<file path="config.mk">
export PLATFORM = asap7
export DESIGN_NAME = fp_div_sched
export DESIGN_NICKNAME = d
export VERILOG_FILES = /design/src/rtl/fp_div_sched.sv
export SDC_FILE = /design/constraint.sdc
export NUM_CORES = 1
export LEC_CHECK = 0
export BUFFER_PORTS_ARGS = -buffer_cell BUFx2_ASAP7_75t_R
export CAP_MARGIN = 40
export CORE_AREA = 1 1 12.9 13.1
export CORNER = WC
export CTS_CLUSTER_SIZE = 20
export DETAILED_ROUTE_END_ITERATION = 8
export DIE_AREA = 0 0 13.9 14.1
export HOLD_SLACK_MARGIN = 12.0
export PLACE_DENSITY = 0.87
export SYNTH_ARGS = -nofsm -noshare
export SYNTH_HDL_FRONTEND = slang
export SYNTH_SLANG_ARGS = --single-unit
</file>
<file path="constraint.sdc">
# times in ps, capacitances in fF
create_clock -name clk_i -period 695 [get_ports clk_i]
set_input_delay 34.75 -clock clk_i [delete_from_list [all_inputs] [get_ports clk_i]]
set_output_delay 34.75 -clock clk_i [all_outputs]
set_load 0.5 [all_outputs]
</file>
<file path="src/rtl/fp_div_sched.sv">
// fp_div_sched: round-robin scheduler that shares one FP32 divider between two requesters.
// Define FP_DIV_SCHED_TIMEOUT_EN to add a BUSY watchdog that returns an error response (qNaN).
module fp_div_sched #(
  parameter int unsigned TAG_W   = 4,
  parameter int unsigned TIMEOUT = 40
) (
  input  logic             clk_i,
  input  logic             rst_ni,
  input  logic             req0_valid_i,
  input  logic [31:0]      req0_a_i,
  input  logic [31:0]      req0_b_i,
  input  logic [TAG_W-1:0] req0_tag_i,
  output logic             req0_ready_o,
  input  logic             req1_valid_i,
  input  logic [31:0]      req1_a_i,
  input  logic [31:0]      req1_b_i,
  input  logic [TAG_W-1:0] req1_tag_i,
  output logic             req1_ready_o,
  input  logic             flush_i,
  output logic             div_start_o,
  output logic             div_stop_o,
  output logic [31:0]      div_a_o,
  output logic [31:0]      div_b_o,
  input  logic             div_ready_i,
  input  logic             div_done_i,
  input  logic [31:0]      div_result_i,
  output logic             rsp_valid_o,
  output logic             rsp_err_o,
  output logic             rsp_id_o,
  output logic [TAG_W-1:0] rsp_tag_o,
  output logic [31:0]      rsp_data_o,
  input  logic             rsp_ready_i
);

  localparam int unsigned DATA_W = 32;
  localparam logic [DATA_W-1:0] QNAN = 32'h7FC0_0000;

  typedef enum logic [2:0] {
    S_IDLE,
    S_ISSUE,
    S_BUSY,
    S_ABORT,
    S_CAPTURE,
    S_RESP
  } state_e;

  state_e              state_q, state_d;
  logic                last_q, last_d;
  logic                id_q, id_d;
  logic [TAG_W-1:0]    tag_q, tag_d;
  logic [DATA_W-1:0]   a_q, a_d;
  logic [DATA_W-1:0]   b_q, b_d;
  logic [DATA_W-1:0]   data_q, data_d;
  logic                rdy0_q, rdy0_d;
  logic                rdy1_q, rdy1_d;
  logic                start_q, start_d;
  logic                stop_q, stop_d;
  logic                valid_q, valid_d;
  logic                any_req;
  logic                grant;

`ifdef FP_DIV_SCHED_TIMEOUT_EN
  localparam int unsigned CNT_W = $clog2(TIMEOUT + 1);

  logic [CNT_W-1:0]    cnt_q, cnt_d;
  logic                to_q, to_d;
  logic                err_q, err_d;
  logic                timeout_hit;

  // Fires in the last permitted BUSY cycle without a completion.
  assign timeout_hit = (cnt_q == CNT_W'(TIMEOUT - 1));
`endif

  assign any_req = req0_valid_i | req1_valid_i;

  // Contention goes to the requester not served last; otherwise to whoever asks.
  always_comb begin
    if (req0_valid_i && req1_valid_i) begin
      grant = ~last_q;
    end else begin
      grant = req1_valid_i;
    end
  end

  always_comb begin
    state_d = state_q;
    last_d  = last_q;
    id_d    = id_q;
    tag_d   = tag_q;
    a_d     = a_q;
    b_d     = b_q;
    data_d  = data_q;
    rdy0_d  = 1'b0;
    rdy1_d  = 1'b0;
`ifdef FP_DIV_SCHED_TIMEOUT_EN
    to_d    = to_q;
    err_d   = err_q;
    cnt_d   = '0;
`endif

    unique case (state_q)
      S_IDLE: begin
        if (any_req && div_ready_i) begin
          state_d = S_ISSUE;
          id_d    = grant;
          rdy0_d  = ~grant;
          rdy1_d  = grant;
          if (grant) begin
            a_d   = req1_a_i;
            b_d   = req1_b_i;
            tag_d = req1_tag_i;
          end else begin
            a_d   = req0_a_i;
            b_d   = req0_b_i;
            tag_d = req0_tag_i;
          end
        end
      end

      S_ISSUE: begin
        state_d = flush_i ? S_ABORT : S_BUSY;
      end

      S_BUSY: begin
        if (flush_i) begin
          state_d = S_ABORT;
        end else if (div_done_i) begin
          state_d = S_CAPTURE;
        end
`ifdef FP_DIV_SCHED_TIMEOUT_EN
        else if (timeout_hit) begin
          state_d = S_ABORT;
          to_d    = 1'b1;
        end
        cnt_d = cnt_q + CNT_W'(1);
`endif
      end

      // A late div_done_i here belongs to the abandoned operation and is ignored.
      S_ABORT: begin
        if (div_ready_i) begin
`ifdef FP_DIV_SCHED_TIMEOUT_EN
          if (to_q) begin
            state_d = S_RESP;
            data_d  = QNAN;
            err_d   = 1'b1;
          end else begin
            state_d = S_IDLE;
          end
          to_d = 1'b0;
`else
          state_d = S_IDLE;
`endif
        end
      end

      S_CAPTURE: begin
        if (flush_i) begin
          state_d = S_IDLE;
        end else begin
          data_d  = div_result_i;
          state_d = S_RESP;
        end
      end

      // Flush beats a simultaneous handshake, so the grant pointer is left untouched.
      S_RESP: begin
        if (flush_i) begin
          state_d = S_IDLE;
        end else if (rsp_ready_i) begin
          state_d = S_IDLE;
          last_d  = id_q;
        end
      end

      default: begin
        state_d = S_IDLE;
      end
    endcase

    start_d = (state_q == S_ISSUE) && (state_d == S_BUSY);
    stop_d  = (state_d == S_ABORT);
    valid_d = (state_d == S_RESP);
`ifdef FP_DIV_SCHED_TIMEOUT_EN
    if (state_d != S_RESP) begin
      err_d = 1'b0;
    end
`endif
  end

  always_ff @(posedge clk_i or negedge rst_ni) begin
    if (!rst_ni) begin
      state_q <= S_IDLE;
      last_q  <= 1'b1;
      id_q    <= 1'b0;
      tag_q   <= '0;
      a_q     <= '0;
      b_q     <= '0;
      data_q  <= '0;
      rdy0_q  <= 1'b0;
      rdy1_q  <= 1'b0;
      start_q <= 1'b0;
      stop_q  <= 1'b0;
      valid_q <= 1'b0;
    end else begin
      state_q <= state_d;
      last_q  <= last_d;
      id_q    <= id_d;
      tag_q   <= tag_d;
      a_q     <= a_d;
      b_q     <= b_d;
      data_q  <= data_d;
      rdy0_q  <= rdy0_d;
      rdy1_q  <= rdy1_d;
      start_q <= start_d;
      stop_q  <= stop_d;
      valid_q <= valid_d;
    end
  end

`ifdef FP_DIV_SCHED_TIMEOUT_EN
  always_ff @(posedge clk_i or negedge rst_ni) begin
    if (!rst_ni) begin
      cnt_q <= '0;
      to_q  <= 1'b0;
      err_q <= 1'b0;
    end else begin
      cnt_q <= cnt_d;
      to_q  <= to_d;
      err_q <= err_d;
    end
  end

  assign rsp_err_o = err_q;
`else
  assign rsp_err_o = 1'b0;
`endif

  assign req0_ready_o = rdy0_q;
  assign req1_ready_o = rdy1_q;
  assign div_start_o  = start_q;
  assign div_stop_o   = stop_q;
  assign div_a_o      = a_q;
  assign div_b_o      = b_q;
  assign rsp_valid_o  = valid_q;
  assign rsp_id_o     = id_q;
  assign rsp_tag_o    = tag_q;
  assign rsp_data_o   = data_q;

endmodule

</file>
# Word level (Yosys, flattened, before mapping)
# Cells that the tools add are included.
# totals
ff_bits,110
in_bits,176
out_inout_bits,107
word_cells,48
# op_classes
eq_ne,8
n_mux,17
bitwise_logic,4
n_reduce_logical,7
# op_table
op,n
two-way mux 32 bit,2
two-way mux 3 bit,7
one-hot mux 3 bit (6 select lines),1
equality test 3 x 2 -> 1 bit (second input constant),4
equality test 3 bit (second input constant),3
two-way mux 1 bit,6
two-way mux 4 bit,1
AND reduction 2 bit,2
equality test 3 x 1 -> 1 bit (second input constant),1
logical AND 1 bit,3
zero test 3 bit,1
inverter 1 bit,3
AND reduction 3 bit,1
OR 1 bit,1

# Depth between registers and ports, before layout
# Gate-level depths: netlist of the first run.
# depth
ltp_word,6
mapped_depth,7
ltp_nobuf,4

# Worst setup path before layout of the first run
# Ideal clock, no wire load.
# synth_path
path_type,register to register
from,reg state_q[2]
to,reg data_q[0] (netlist: rsp_data_o[0])
setup_time_ps,34.1
arrival_time_ps,333.1
required_ps,660.9
setup_slack_ps,327.8
stages_incl_launch_ff,6
n_path_buf,2
period_less_slack_ps,367.2
cell_sequence,DFFASRHQNx1 > INVx1 > AND4x1 > BUFx3 > BUFx2 > OA21x2
# synth_between
elab_chain_len,2
# synth_rtl
item,line,source
from (decl),47,"state_e state_q, state_d;"
from (signal assigned),206,state_q <= state_d;
equality test 3 bit,101,unique case (state_q)
AND reduction 2 bit (no source line),n/a,
to (signal assigned),212,data_q <= data_d;
to (decl),53,"logic [DATA_W-1:0] data_q, data_d;"
# Every way passes these cells.
# A chain may end at the register's enable or synchronous reset.

# Worst setup path after layout of the first run
# layout_path
from,reg state_q[1]
to,reg a_q[27] (netlist: div_a_o[27])
# layout_between
elab_chain_len,2
# layout_rtl
item,line,source
zero test 3 bit,101,
AND reduction 2 bit (no source line),n/a,
to (signal assigned),197,a_q <= '0;
to (signal assigned),210,a_q <= a_d;
to (decl),51,"logic [DATA_W-1:0] a_q, a_d;"
# Every way passes these cells.

==> flow_metrics.env, run 1 <==
export IMPL_vias_per_cell=6.56
export IMPL_synth_area_sq_um=69.9
export IMPL_netlist_area_leader_share=0.597
export IMPL_m3_length_mm=1.44
export IMPL_switchingPower_mw=0.239
export IMPL_switching_share=0.319
export IMPL_cts_tree="done"
export IMPL_ys_warn_count=1
export IMPL_num_rows=44
export IMPL_numPortBuffers=281
export IMPL_peakVddDrop_v=0.00233
export IMPL_fin_crit_sh=0.803
export IMPL_path_max_fanout=36
export IMPL_synth_common_cells="INVx1, DFFASRHQNx1, AO222x2, AO21x1, NOR2x1"
export IMPL_first_pass_iters=4
export IMPL_htree_levels=3
export IMPL_dr_first_iter_drc_count=242
export IMPL_hold_violations=0
export IMPL_setup_viol=0
export IMPL_setup_tns_final_ps=0
export IMPL_cp_end_kind="register"
export IMPL_synthTopCellsByArea="DFFASRHQNx1, AO222x2, INVx1"
export IMPL_coreArea_sq_um=140
export IMPL_drt_m2_wl_microns=741
export IMPL_cts_resized_gates=0
export IMPL_slew_headroom=0.139
export IMPL_grt_pass1_wl_mm=3.37
export IMPL_status="finished, final reports clean"
export IMPL_fmax_mhz=1790
export IMPL_ant_nets=0
export IMPL_die_h_microns=14.1
export IMPL_numCtsBuffers=9
export IMPL_avgSynthCellArea_sq_um=0.168
export IMPL_pwr_density_cell_nw_per_um2=6010
export IMPL_grt_max_degree=70
export IMPL_grt_pass1_vias=6811
export IMPL_num_vias=8212
export IMPL_p_int_mw=0.508
export IMPL_rsz0062_at_grt="false"
export IMPL_cap_violations=0
export IMPL_synth_main_ff_cell="DFFASRHQNx1"
export IMPL_min_path_cells=4
export IMPL_synth_most_common_cell="INVx1"
export IMPL_finClkSkew_ps=7.70
export IMPL_p_leak_nw=1210
export IMPL_hold_path_class="primary input to register"
export IMPL_hold_start="div_done_i"
export IMPL_r2r_setup_slack_ps=137
export IMPL_synth_seq_area_share=0.597
export IMPL_hold_ws_ps=16.9
export IMPL_fin_nets=1335
export IMPL_gp_congestion=0.613
export IMPL_pin_count=283
export IMPL_async_flop_share=1.00
export IMPL_synth_distinct_cells=23
export IMPL_min_period_ps=558
export IMPL_timing_rr_end="div_a_o[27]"
export IMPL_min_to="div_stop_o"
export IMPL_drive_gt1_frac=0.645
export IMPL_die_width_microns=13.9
export IMPL_drc_errors=0
export IMPL_syn_instance_count=417
export IMPL_ctsRootBufferMaster="BUFx4"
export IMPL_post_dp_hpwl_mm=1.41
export IMPL_clockPowerShare=0.109
export IMPL_startpoint_type="register"
export IMPL_routed_wirelength_mm=2.81
export IMPL_start_util=0.498
export IMPL_area_delta_synth_final_pct=78.1
export IMPL_overflow=0
export IMPL_clk_path_buf_depth=2
export IMPL_seq_power_share=0.375
export IMPL_final_max_slew_viol_count=0
export IMPL_arrival_ps=633
export IMPL_synth_seq_cells=110
export IMPL_wl_m4_microns=456
export IMPL_diodes=0
export IMPL_cts_sinks=110
export IMPL_r2r_start="state_q[1]"
export IMPL_grt_usage=0.135
export IMPL_tightest_slew_ps=276
export IMPL_path_class="register to register"
export IMPL_drt_wirelength_per_cell_microns=2.25
export IMPL_r2r_cells=6
export IMPL_pwr_share_comb=0.516
export IMPL_clk_pin_slew_ps=49
export IMPL_clock_latency_ps=99
export IMPL_dieArea_sq_um=196
export IMPL_synth_largest_area_cell="DFFASRHQNx1"
export IMPL_cp_data_required_time_ps=770
per-layer routing:
| layer | vias up | GRT usage |
|---|---|---|
| M6 | 0 | 0 |
| M4 | 185 | 0.0611 |
| M5 | 2 | 0.0658 |
| M3 | 1044 | 0.273 |
| M1 | 2818 | - |
| M2 | 4163 | 0.269 |
| M7 | - | 0 |
cells by family after synthesis:
kind of cell,count (synthesis),synth area share
simple gates,50,0.0661
compound gates,111,0.227
buf+inv,143,0.107
other cells,2,0.00125
xor+xnor,1,0.00229
flops,110,0.597
cells in the final DEF (no fill, tap or decap), types with 2 or more instances in the layout:
master	n
BUFx2	646
INVx1	112
DFFASRHQNx1	110
TIEHIx1	110
AO222x2	68
AO21x1	35
NOR2x1	32
BUFx4	10
OA21x2	6
AND3x1	4
AND2x2	3
AND4x1	3
NAND2x1	2
OR5x1	2
INVx5	2
BUFx10	2
BUFx6f	2
BUFx5	2
per-stage QoR:
step	total power, mW	utilization	setup slack (ps)	cells	area, sq um
floorplan	0.456	-	328	526	74.7
global placement	0.555	0.682	211	870	95.9
detailed placement	0.561	0.682	201	870	95.9
CTS	0.682	0.788	170	1065	111
global route	0.767	0.886	129	1252	124
finish	0.747	0.886	137	1252	124
power by group through the flow:
| stage | Combinational, mW | Sequential (mW) | Clock (mW) |
|---|---|---|---|
| after floorplan | 0.182 | 0.273 | 0 |
| after global placement | 0.276 | 0.279 | 0 |
| after detailed placement | 0.281 | 0.281 | 0 |
| after CTS | 0.326 | 0.276 | 0.0803 |
| after global routing | 0.399 | 0.283 | 0.0849 |
| final | 0.386 | 0.280 | 0.0812 |
critical path, cell delays in order, from the launching register on:
cell         delay [ps]
DFFASRHQNx1         148
AND4x2               80
NAND2x2              21
NOR2x2               93
BUFx6f               85
AO222x2              57
BUFx2                31
what timing repair did:
action | in CTS | in global routing
endpoints found under the hold margin | 169 | 142
hold buffers | 179 | 187
endpoints found under the setup margin | 0 | 0
setup buffers | 0 | 0
registers in the layout, indices dropped and copies added, names as in the netlist:
signal	cells
div_a_o	32
div_b_o	32
div_start_o	1
div_stop_o	1
last_q	1
req0_ready_o	1
req1_ready_o	1
rsp_data_o	32
rsp_id_o	1
rsp_tag_o	4
rsp_valid_o	1
state_q	3
how the worst max path moves through the flow:
stage | start | endpoint | cells after the start
after floorplan | state_q[2] | rsp_data_o[0] | 5
after global placement | state_q[1] | div_a_o[15] | 5
after detailed placement | state_q[1] | div_a_o[29] | 5
after CTS | state_q[1] | div_a_o[29] | 6
after global routing | state_q[1] | div_b_o[10] | 6
final | state_q[1] | div_a_o[27] | 6
layout make-up:
class	instances	area (sq um)
clock buffers	11	1.33
inverters	112	4.90
fillers	409	16.0
multi-input cells	162	20.6
clock inverters	5	0.481
repair buffers	653	48.0
tie cells	111	4.86
flip-flops and latches	110	41.7
well taps	88	2.57
Power figures use the tool's default switching activity.
==> inputs of run 2 (changes only) <==
--- a/config.mk
+++ b/config.mk
@@ -7,13 +7,13 @@
 export LEC_CHECK = 0
 export BUFFER_PORTS_ARGS = -buffer_cell BUFx2_ASAP7_75t_R
 export CAP_MARGIN = 40
-export CORE_AREA = 1 1 12.9 13.1
+export CORE_AREA = 1 1 13.3 13.5
 export CORNER = WC
 export CTS_CLUSTER_SIZE = 20
 export DETAILED_ROUTE_END_ITERATION = 8
-export DIE_AREA = 0 0 13.9 14.1
+export DIE_AREA = 0 0 14.3 14.5
 export HOLD_SLACK_MARGIN = 12.0
-export PLACE_DENSITY = 0.87
+export PLACE_DENSITY = 0.82
 export SYNTH_ARGS = -nofsm -noshare
 export SYNTH_HDL_FRONTEND = slang
 export SYNTH_SLANG_ARGS = --single-unit
==> constraint.sdc (replaced) <==
# times in ps, capacitances in fF
create_clock -name clk_i -period 540 [get_ports clk_i]
set_input_delay 27 -clock clk_i [delete_from_list [all_inputs] [get_ports clk_i]]
set_output_delay 27 -clock clk_i [all_outputs]
set_load 0.5 [all_outputs]
==> flow_metrics.env, run 2 (synthesis gave the netlist of run 1 again) <==
export IMPL_status="complete, but fails checks"
export IMPL_violations="negative hold slack"
export IMPL_path_max_fanout=63
export IMPL_startpoint_type="register"
export IMPL_numCtsBuffers=9
export IMPL_clock_latency_ps=96
export IMPL_critPathTopFamily="buffers and inverters"
export IMPL_grt_usage=0.128
export IMPL_cp_cell_sequence="INVx1 -> AND4x1 -> BUFx5 -> NOR2x1 -> AO21x1 -> BUFx2"
export IMPL_final_common_cell="BUFx2"
export IMPL_grt_max_degree=70
export IMPL_fin_nets=1369
export IMPL_path_class="register to register"
export IMPL_seq_power_share=0.370
export IMPL_critPathSlowestCell="DFFASRHQNx1"
export IMPL_clk_path_buf_depth=2
export IMPL_mostFrequentLayoutCells="BUFx2, INVx1, DFFASRHQNx1, TIEHIx1, AO222x2"
export IMPL_cp_data_required_time_ps=637
export IMPL_arrival_ps=583
export IMPL_cts_tree="done"
export IMPL_dieArea_sq_um=207
export IMPL_post_dp_hpwl_mm=1.45
export IMPL_peakVddDrop_v=0.00335
export IMPL_gp_congestion=0.592
export IMPL_stdcell_area_sq_um=127
export IMPL_num_vias=8165
export IMPL_pwr_density_cell_nw_per_um2=7620
export IMPL_tightest_slew_ps=242
export IMPL_ant_nets=0
export IMPL_postCtsSetupBuffers=0
export IMPL_area_delta_synth_final_pct=81.2
export IMPL_ctsRootBufferMaster="BUFx4"
export IMPL_hold_violations=5
export IMPL_pin_count=283
export IMPL_clk_pin_slew_ps=45
export IMPL_numPortBuffers=281
export IMPL_drive_gt1_frac=0.655
export IMPL_final_max_slew_viol_count=0
export IMPL_dr_first_iter_drc_count=319
export IMPL_overflow=0
export IMPL_setup_viol=0
export IMPL_coreArea_sq_um=152
export IMPL_cts_sinks=110
export IMPL_rsz0062_at_grt="false"
export IMPL_final_util=0.832
export IMPL_htree_levels=3
export IMPL_place_area_sq_um=96.1
export IMPL_cp_end_kind="register"
export IMPL_fmax_mhz=2060
export IMPL_routed_wirelength_mm=2.74
export IMPL_clockPowerShare=0.097
export IMPL_die_width_microns=14.3
export IMPL_drc_errors=0
export IMPL_start_util=0.459
export IMPL_pwr_share_comb=0.532
export IMPL_finClkSkew_ps=5.57
export IMPL_setup_tns_final_ps=0
export IMPL_die_h_microns=14.5
export IMPL_switchingPower_mw=0.302
export IMPL_cap_violations=0
export IMPL_fin_crit_sh=0.899
export IMPL_p_leak_nw=1230
export IMPL_grt_pass1_wl_mm=3.39
export IMPL_first_pass_iters=4
export IMPL_vias_per_cell=6.33
export IMPL_cpPeakStageDelay_ps=132
export IMPL_slew_headroom=0.243
export IMPL_drt_wirelength_per_cell_microns=2.12
export IMPL_p_int_mw=0.663
export IMPL_switching_share=0.312
export IMPL_num_rows=46
export IMPL_hold_ws_ps=-5.02
export IMPL_diodes=0
export IMPL_grt_pass1_vias=6910
export IMPL_min_period_ps=485
export IMPL_hold_path_class="primary input to register"
export IMPL_path_buf_inv=3
==> run 2: cell count changes in the layout (fill, tap and decap cells not counted) <==
cell,previous run,this run
BUFx3,1,4
INVx6,1,0
BUFx6f,2,1
INVx3,1,2
INVx5,2,0
BUFx10,2,0
BUFx2,646,682
==> run 2: worst paths after layout <==
| kind | from | to | slack, ps | cells past startpoint |
|---|---|---|---|---|
| setup reg to reg | state_q[2] | rsp_data_o[7] | 55 | 6 |
| min in group asynchronous | rst_ni | rsp_data_o[5] | 33 | 5 |
| setup / recovery | state_q[2] | rsp_data_o[7] | 55 | 6 |
| hold / removal | req1_b_i[16] | div_b_o[16] | -5 | 3 |
| hold reg to reg | last_q | last_q | 105 | 2 |
| max in group asynchronous | rst_ni | last_q | 414 | 5 |
==> run 2: metal layers <==
metal  vias to the layer above  wire length (microns)  GRT usage
M7                           -                      0          0
M6                           0                      0          0
M5                           0                    166     0.0517
M4                         176                    455     0.0623
M3                         984                   1380      0.257
M2                        4119                    744      0.258
M1                        2886                      -          -
==> run 2: timing repair <==
action,CTS,global route
hold buffers,181,216
hold endpoints to repair,154,79
setup endpoints to repair,0,0
==> run 2: layout make-up <==
class	count	area [sq um]
fill	497	25.6
inverter	112	4.90
timing repair buffer	687	50.3
clock inverter	3	0.233
tie	111	4.86
clock buffer	13	1.31
tap	92	2.68
sequential	110	41.7
multi-input combinational	162	20.6
==> run 2: power by group through the flow <==
| stage | Clock (mW) | Combinational [mW] | Sequential [mW] |
|---|---|---|---|
| finish | 0.0937 | 0.514 | 0.358 |
| global route | 0.0991 | 0.535 | 0.362 |
| CTS | 0.0927 | 0.433 | 0.353 |
| detailed placement | 0 | 0.365 | 0.358 |
| global placement | 0 | 0.357 | 0.356 |
| floorplan | 0 | 0.234 | 0.352 |
==> run 2: worst register-to-register path: cells and delay by family (launching register included) <==
| family | cells | stage delay (ps) |
|---|---|---|
| buf+inv | 3 | 178 |
| flops | 1 | 132 |
| simple gates | 2 | 133 |
| compound gates | 1 | 44 |
==> run 2: per-stage QoR <==
stage          std cells  worst slack [ps]  power, mW
2_1_floorplan        526               173      0.586
3_3_place_gp         877               108      0.714
3_5_place_dp         877               106      0.723
4_1_cts             1074              76.1      0.878
5_1_grt             1290              50.2      0.996
6_report            1290              54.7      0.965
==> inputs of run 3 (changes only) <==
--- a/config.mk
+++ b/config.mk
@@ -9,11 +9,12 @@
 export CAP_MARGIN = 40
 export CORE_AREA = 1 1 13.3 13.5
 export CORNER = WC
+export CTS_CLUSTER_DIAMETER = 8
 export CTS_CLUSTER_SIZE = 20
 export DETAILED_ROUTE_END_ITERATION = 8
 export DIE_AREA = 0 0 14.3 14.5
 export HOLD_SLACK_MARGIN = 12.0
-export PLACE_DENSITY = 0.82
+export PLACE_DENSITY = 0.86
 export SYNTH_ARGS = -nofsm -noshare
 export SYNTH_HDL_FRONTEND = slang
 export SYNTH_SLANG_ARGS = --single-unit
==> flow_metrics.env, run 3 (synthesis gave the netlist of run 1 again) <==
export IMPL_numPortBuffers=281
export IMPL_tightest_slew_ps=190
export IMPL_r2r_setup_slack_ps=59
export IMPL_hold_path_class="primary input to register"
export IMPL_path_class="register to register"
export IMPL_arrival_ps=554
export IMPL_num_rows=46
export IMPL_clk_path_buf_depth=2
export IMPL_p_leak_nw=1240
export IMPL_grt_usage=0.128
export IMPL_timing_rr_end="div_a_o[17]"
export IMPL_cts_tree="done"
export IMPL_grt_max_degree=64
export IMPL_ctsRootBufferMaster="BUFx4"
export IMPL_fin_crit_sh=0.891
export IMPL_clock_latency_ps=98
export IMPL_path_max_fanout=51
export IMPL_cp_end_kind="register"
export IMPL_finClkSkew_ps=6.40
export IMPL_setup_tns_final_ps=0
export IMPL_die_h_microns=14.5
export IMPL_clk_pin_slew_ps=47
export IMPL_dieArea_sq_um=207
export IMPL_cts_hold_buf=179
export IMPL_mostFrequentLayoutCells="BUFx2, INVx1, DFFASRHQNx1, TIEHIx1, AO222x2"
export IMPL_cp_data_required_time_ps=613
export IMPL_cap_violations=0
export IMPL_crit_start="state_q[0]"
export IMPL_first_pass_iters=4
export IMPL_gp_congestion=0.586
export IMPL_drive_gt1_frac=0.654
export IMPL_endpoint="div_a_o[17]"
export IMPL_routed_wirelength_mm=2.83
export IMPL_drc_errors=0
export IMPL_pwr_density_cell_nw_per_um2=7730
export IMPL_vias_per_cell=6.44
export IMPL_cts_sinks=110
export IMPL_min_period_ps=481
export IMPL_drt_m2_wl_microns=737
export IMPL_grt_pass1_vias=6632
export IMPL_die_width_microns=14.3
export IMPL_startpoint_type="register"
export IMPL_overflow=0
export IMPL_status="complete, but fails checks"
export IMPL_setup_viol=0
export IMPL_r2r_cells=6
export IMPL_peakVddDrop_v=0.00246
export IMPL_post_dp_hpwl_mm=1.42
export IMPL_m3_length_mm=1.41
export IMPL_grt_pass1_wl_mm=3.35
export IMPL_violations="negative hold slack"
export IMPL_slew_headroom=0.407
export IMPL_dr_first_iter_drc_count=291
export IMPL_numCtsBuffers=9
export IMPL_ant_nets=0
export IMPL_num_vias=8294
export IMPL_dp_cells=877
export IMPL_fmax_mhz=2080
export IMPL_stdcell_count=1287
export IMPL_coreArea_sq_um=152
export IMPL_area_delta_synth_final_pct=81.6
export IMPL_rsz0062_at_grt="false"
export IMPL_drt_wirelength_per_cell_microns=2.20
export IMPL_final_common_cell="BUFx2"
export IMPL_r2r_start="state_q[0]"
export IMPL_hold_violations=24
export IMPL_final_max_slew_viol_count=0
export IMPL_hold_ws_ps=-9.83
export IMPL_pin_count=283
export IMPL_wl_m4_microns=515
export IMPL_htree_levels=3
export IMPL_start_util=0.459
export IMPL_postCtsSetupBuffers=0
export IMPL_fin_nets=1366
export IMPL_diodes=0
## run 3: cell types whose count changed in the layout (fill, tap and decap cells not counted)
cell    change
BUFx3       -4
BUFx5       +1
BUFx6f      +3
BUFx2       -6
BUFx10      +3
INVx3       +1
BUFx8       -1
## run 3: worst min-delay path by stage
stage,start,endpoint,slack (ps),cells past startpoint
final,req1_a_i[29],div_a_o[29],-10,3
after global routing,req1_b_i[11],div_b_o[11],-17,3
after CTS,req0_b_i[20],div_b_o[20],-41,2
after detailed placement,div_result_i[23],rsp_data_o[23],64,2
after global placement,div_result_i[1],rsp_data_o[1],63,2
after floorplan,rst_ni,last_q,-16,0
## run 3: area by class of cell
| cell class | count | area, sq um |
|---|---|---|
| clock buffers | 12 | 1.53 |
| clock inverters | 4 | 0.306 |
| fillers | 485 | 25.3 |
| inverters | 112 | 4.90 |
| multi-input cells | 162 | 20.6 |
| flip-flops and latches | 110 | 41.7 |
| well taps | 92 | 2.68 |
| tie cells | 111 | 4.86 |
| repair buffers | 684 | 50.3 |
## run 3: report_power, final
part | total, mW | switching [mW] | internal, mW
clock | 0.107 | 0.0623 | 0.0445
combinational | 0.517 | 0.202 | 0.314
sequential | 0.357 | 0.0441 | 0.313
## run 3: metal layers
metal  global-route usage  vias to the layer above  share of wire
M2                  0.253                     4119           0.26
M7                      0                        -              0
M4                 0.0751                      200           0.18
M6                      0                        0              0
M5                 0.0640                        0          0.059
M1                      -                     2880              -
M3                  0.245                     1095           0.50
## run 3: worst max-delay path, stage by stage (launching register included)
cell and delay, ps:
DFFASRHQNx1 131, AND4x2 78, NAND2x2 33, NOR2x2 22, BUFx5 72, AO222x2 68
BUFx2 30
## run 3: metrics by stage
stage	power, mW	setup WS (ps)	instance area (sq um)	util	hold slack [ps]
2_1_floorplan	0.586	173	74.7	-	-15.8
3_3_place_gp	0.716	108	96.3	0.633	63.1
3_5_place_dp	0.722	99.8	96.3	0.633	63.7
4_1_cts	0.889	70.9	111	0.731	-41.3
5_1_grt	1.01	50.2	127	0.834	-16.7
6_report	0.981	58.7	127	0.834	-9.83
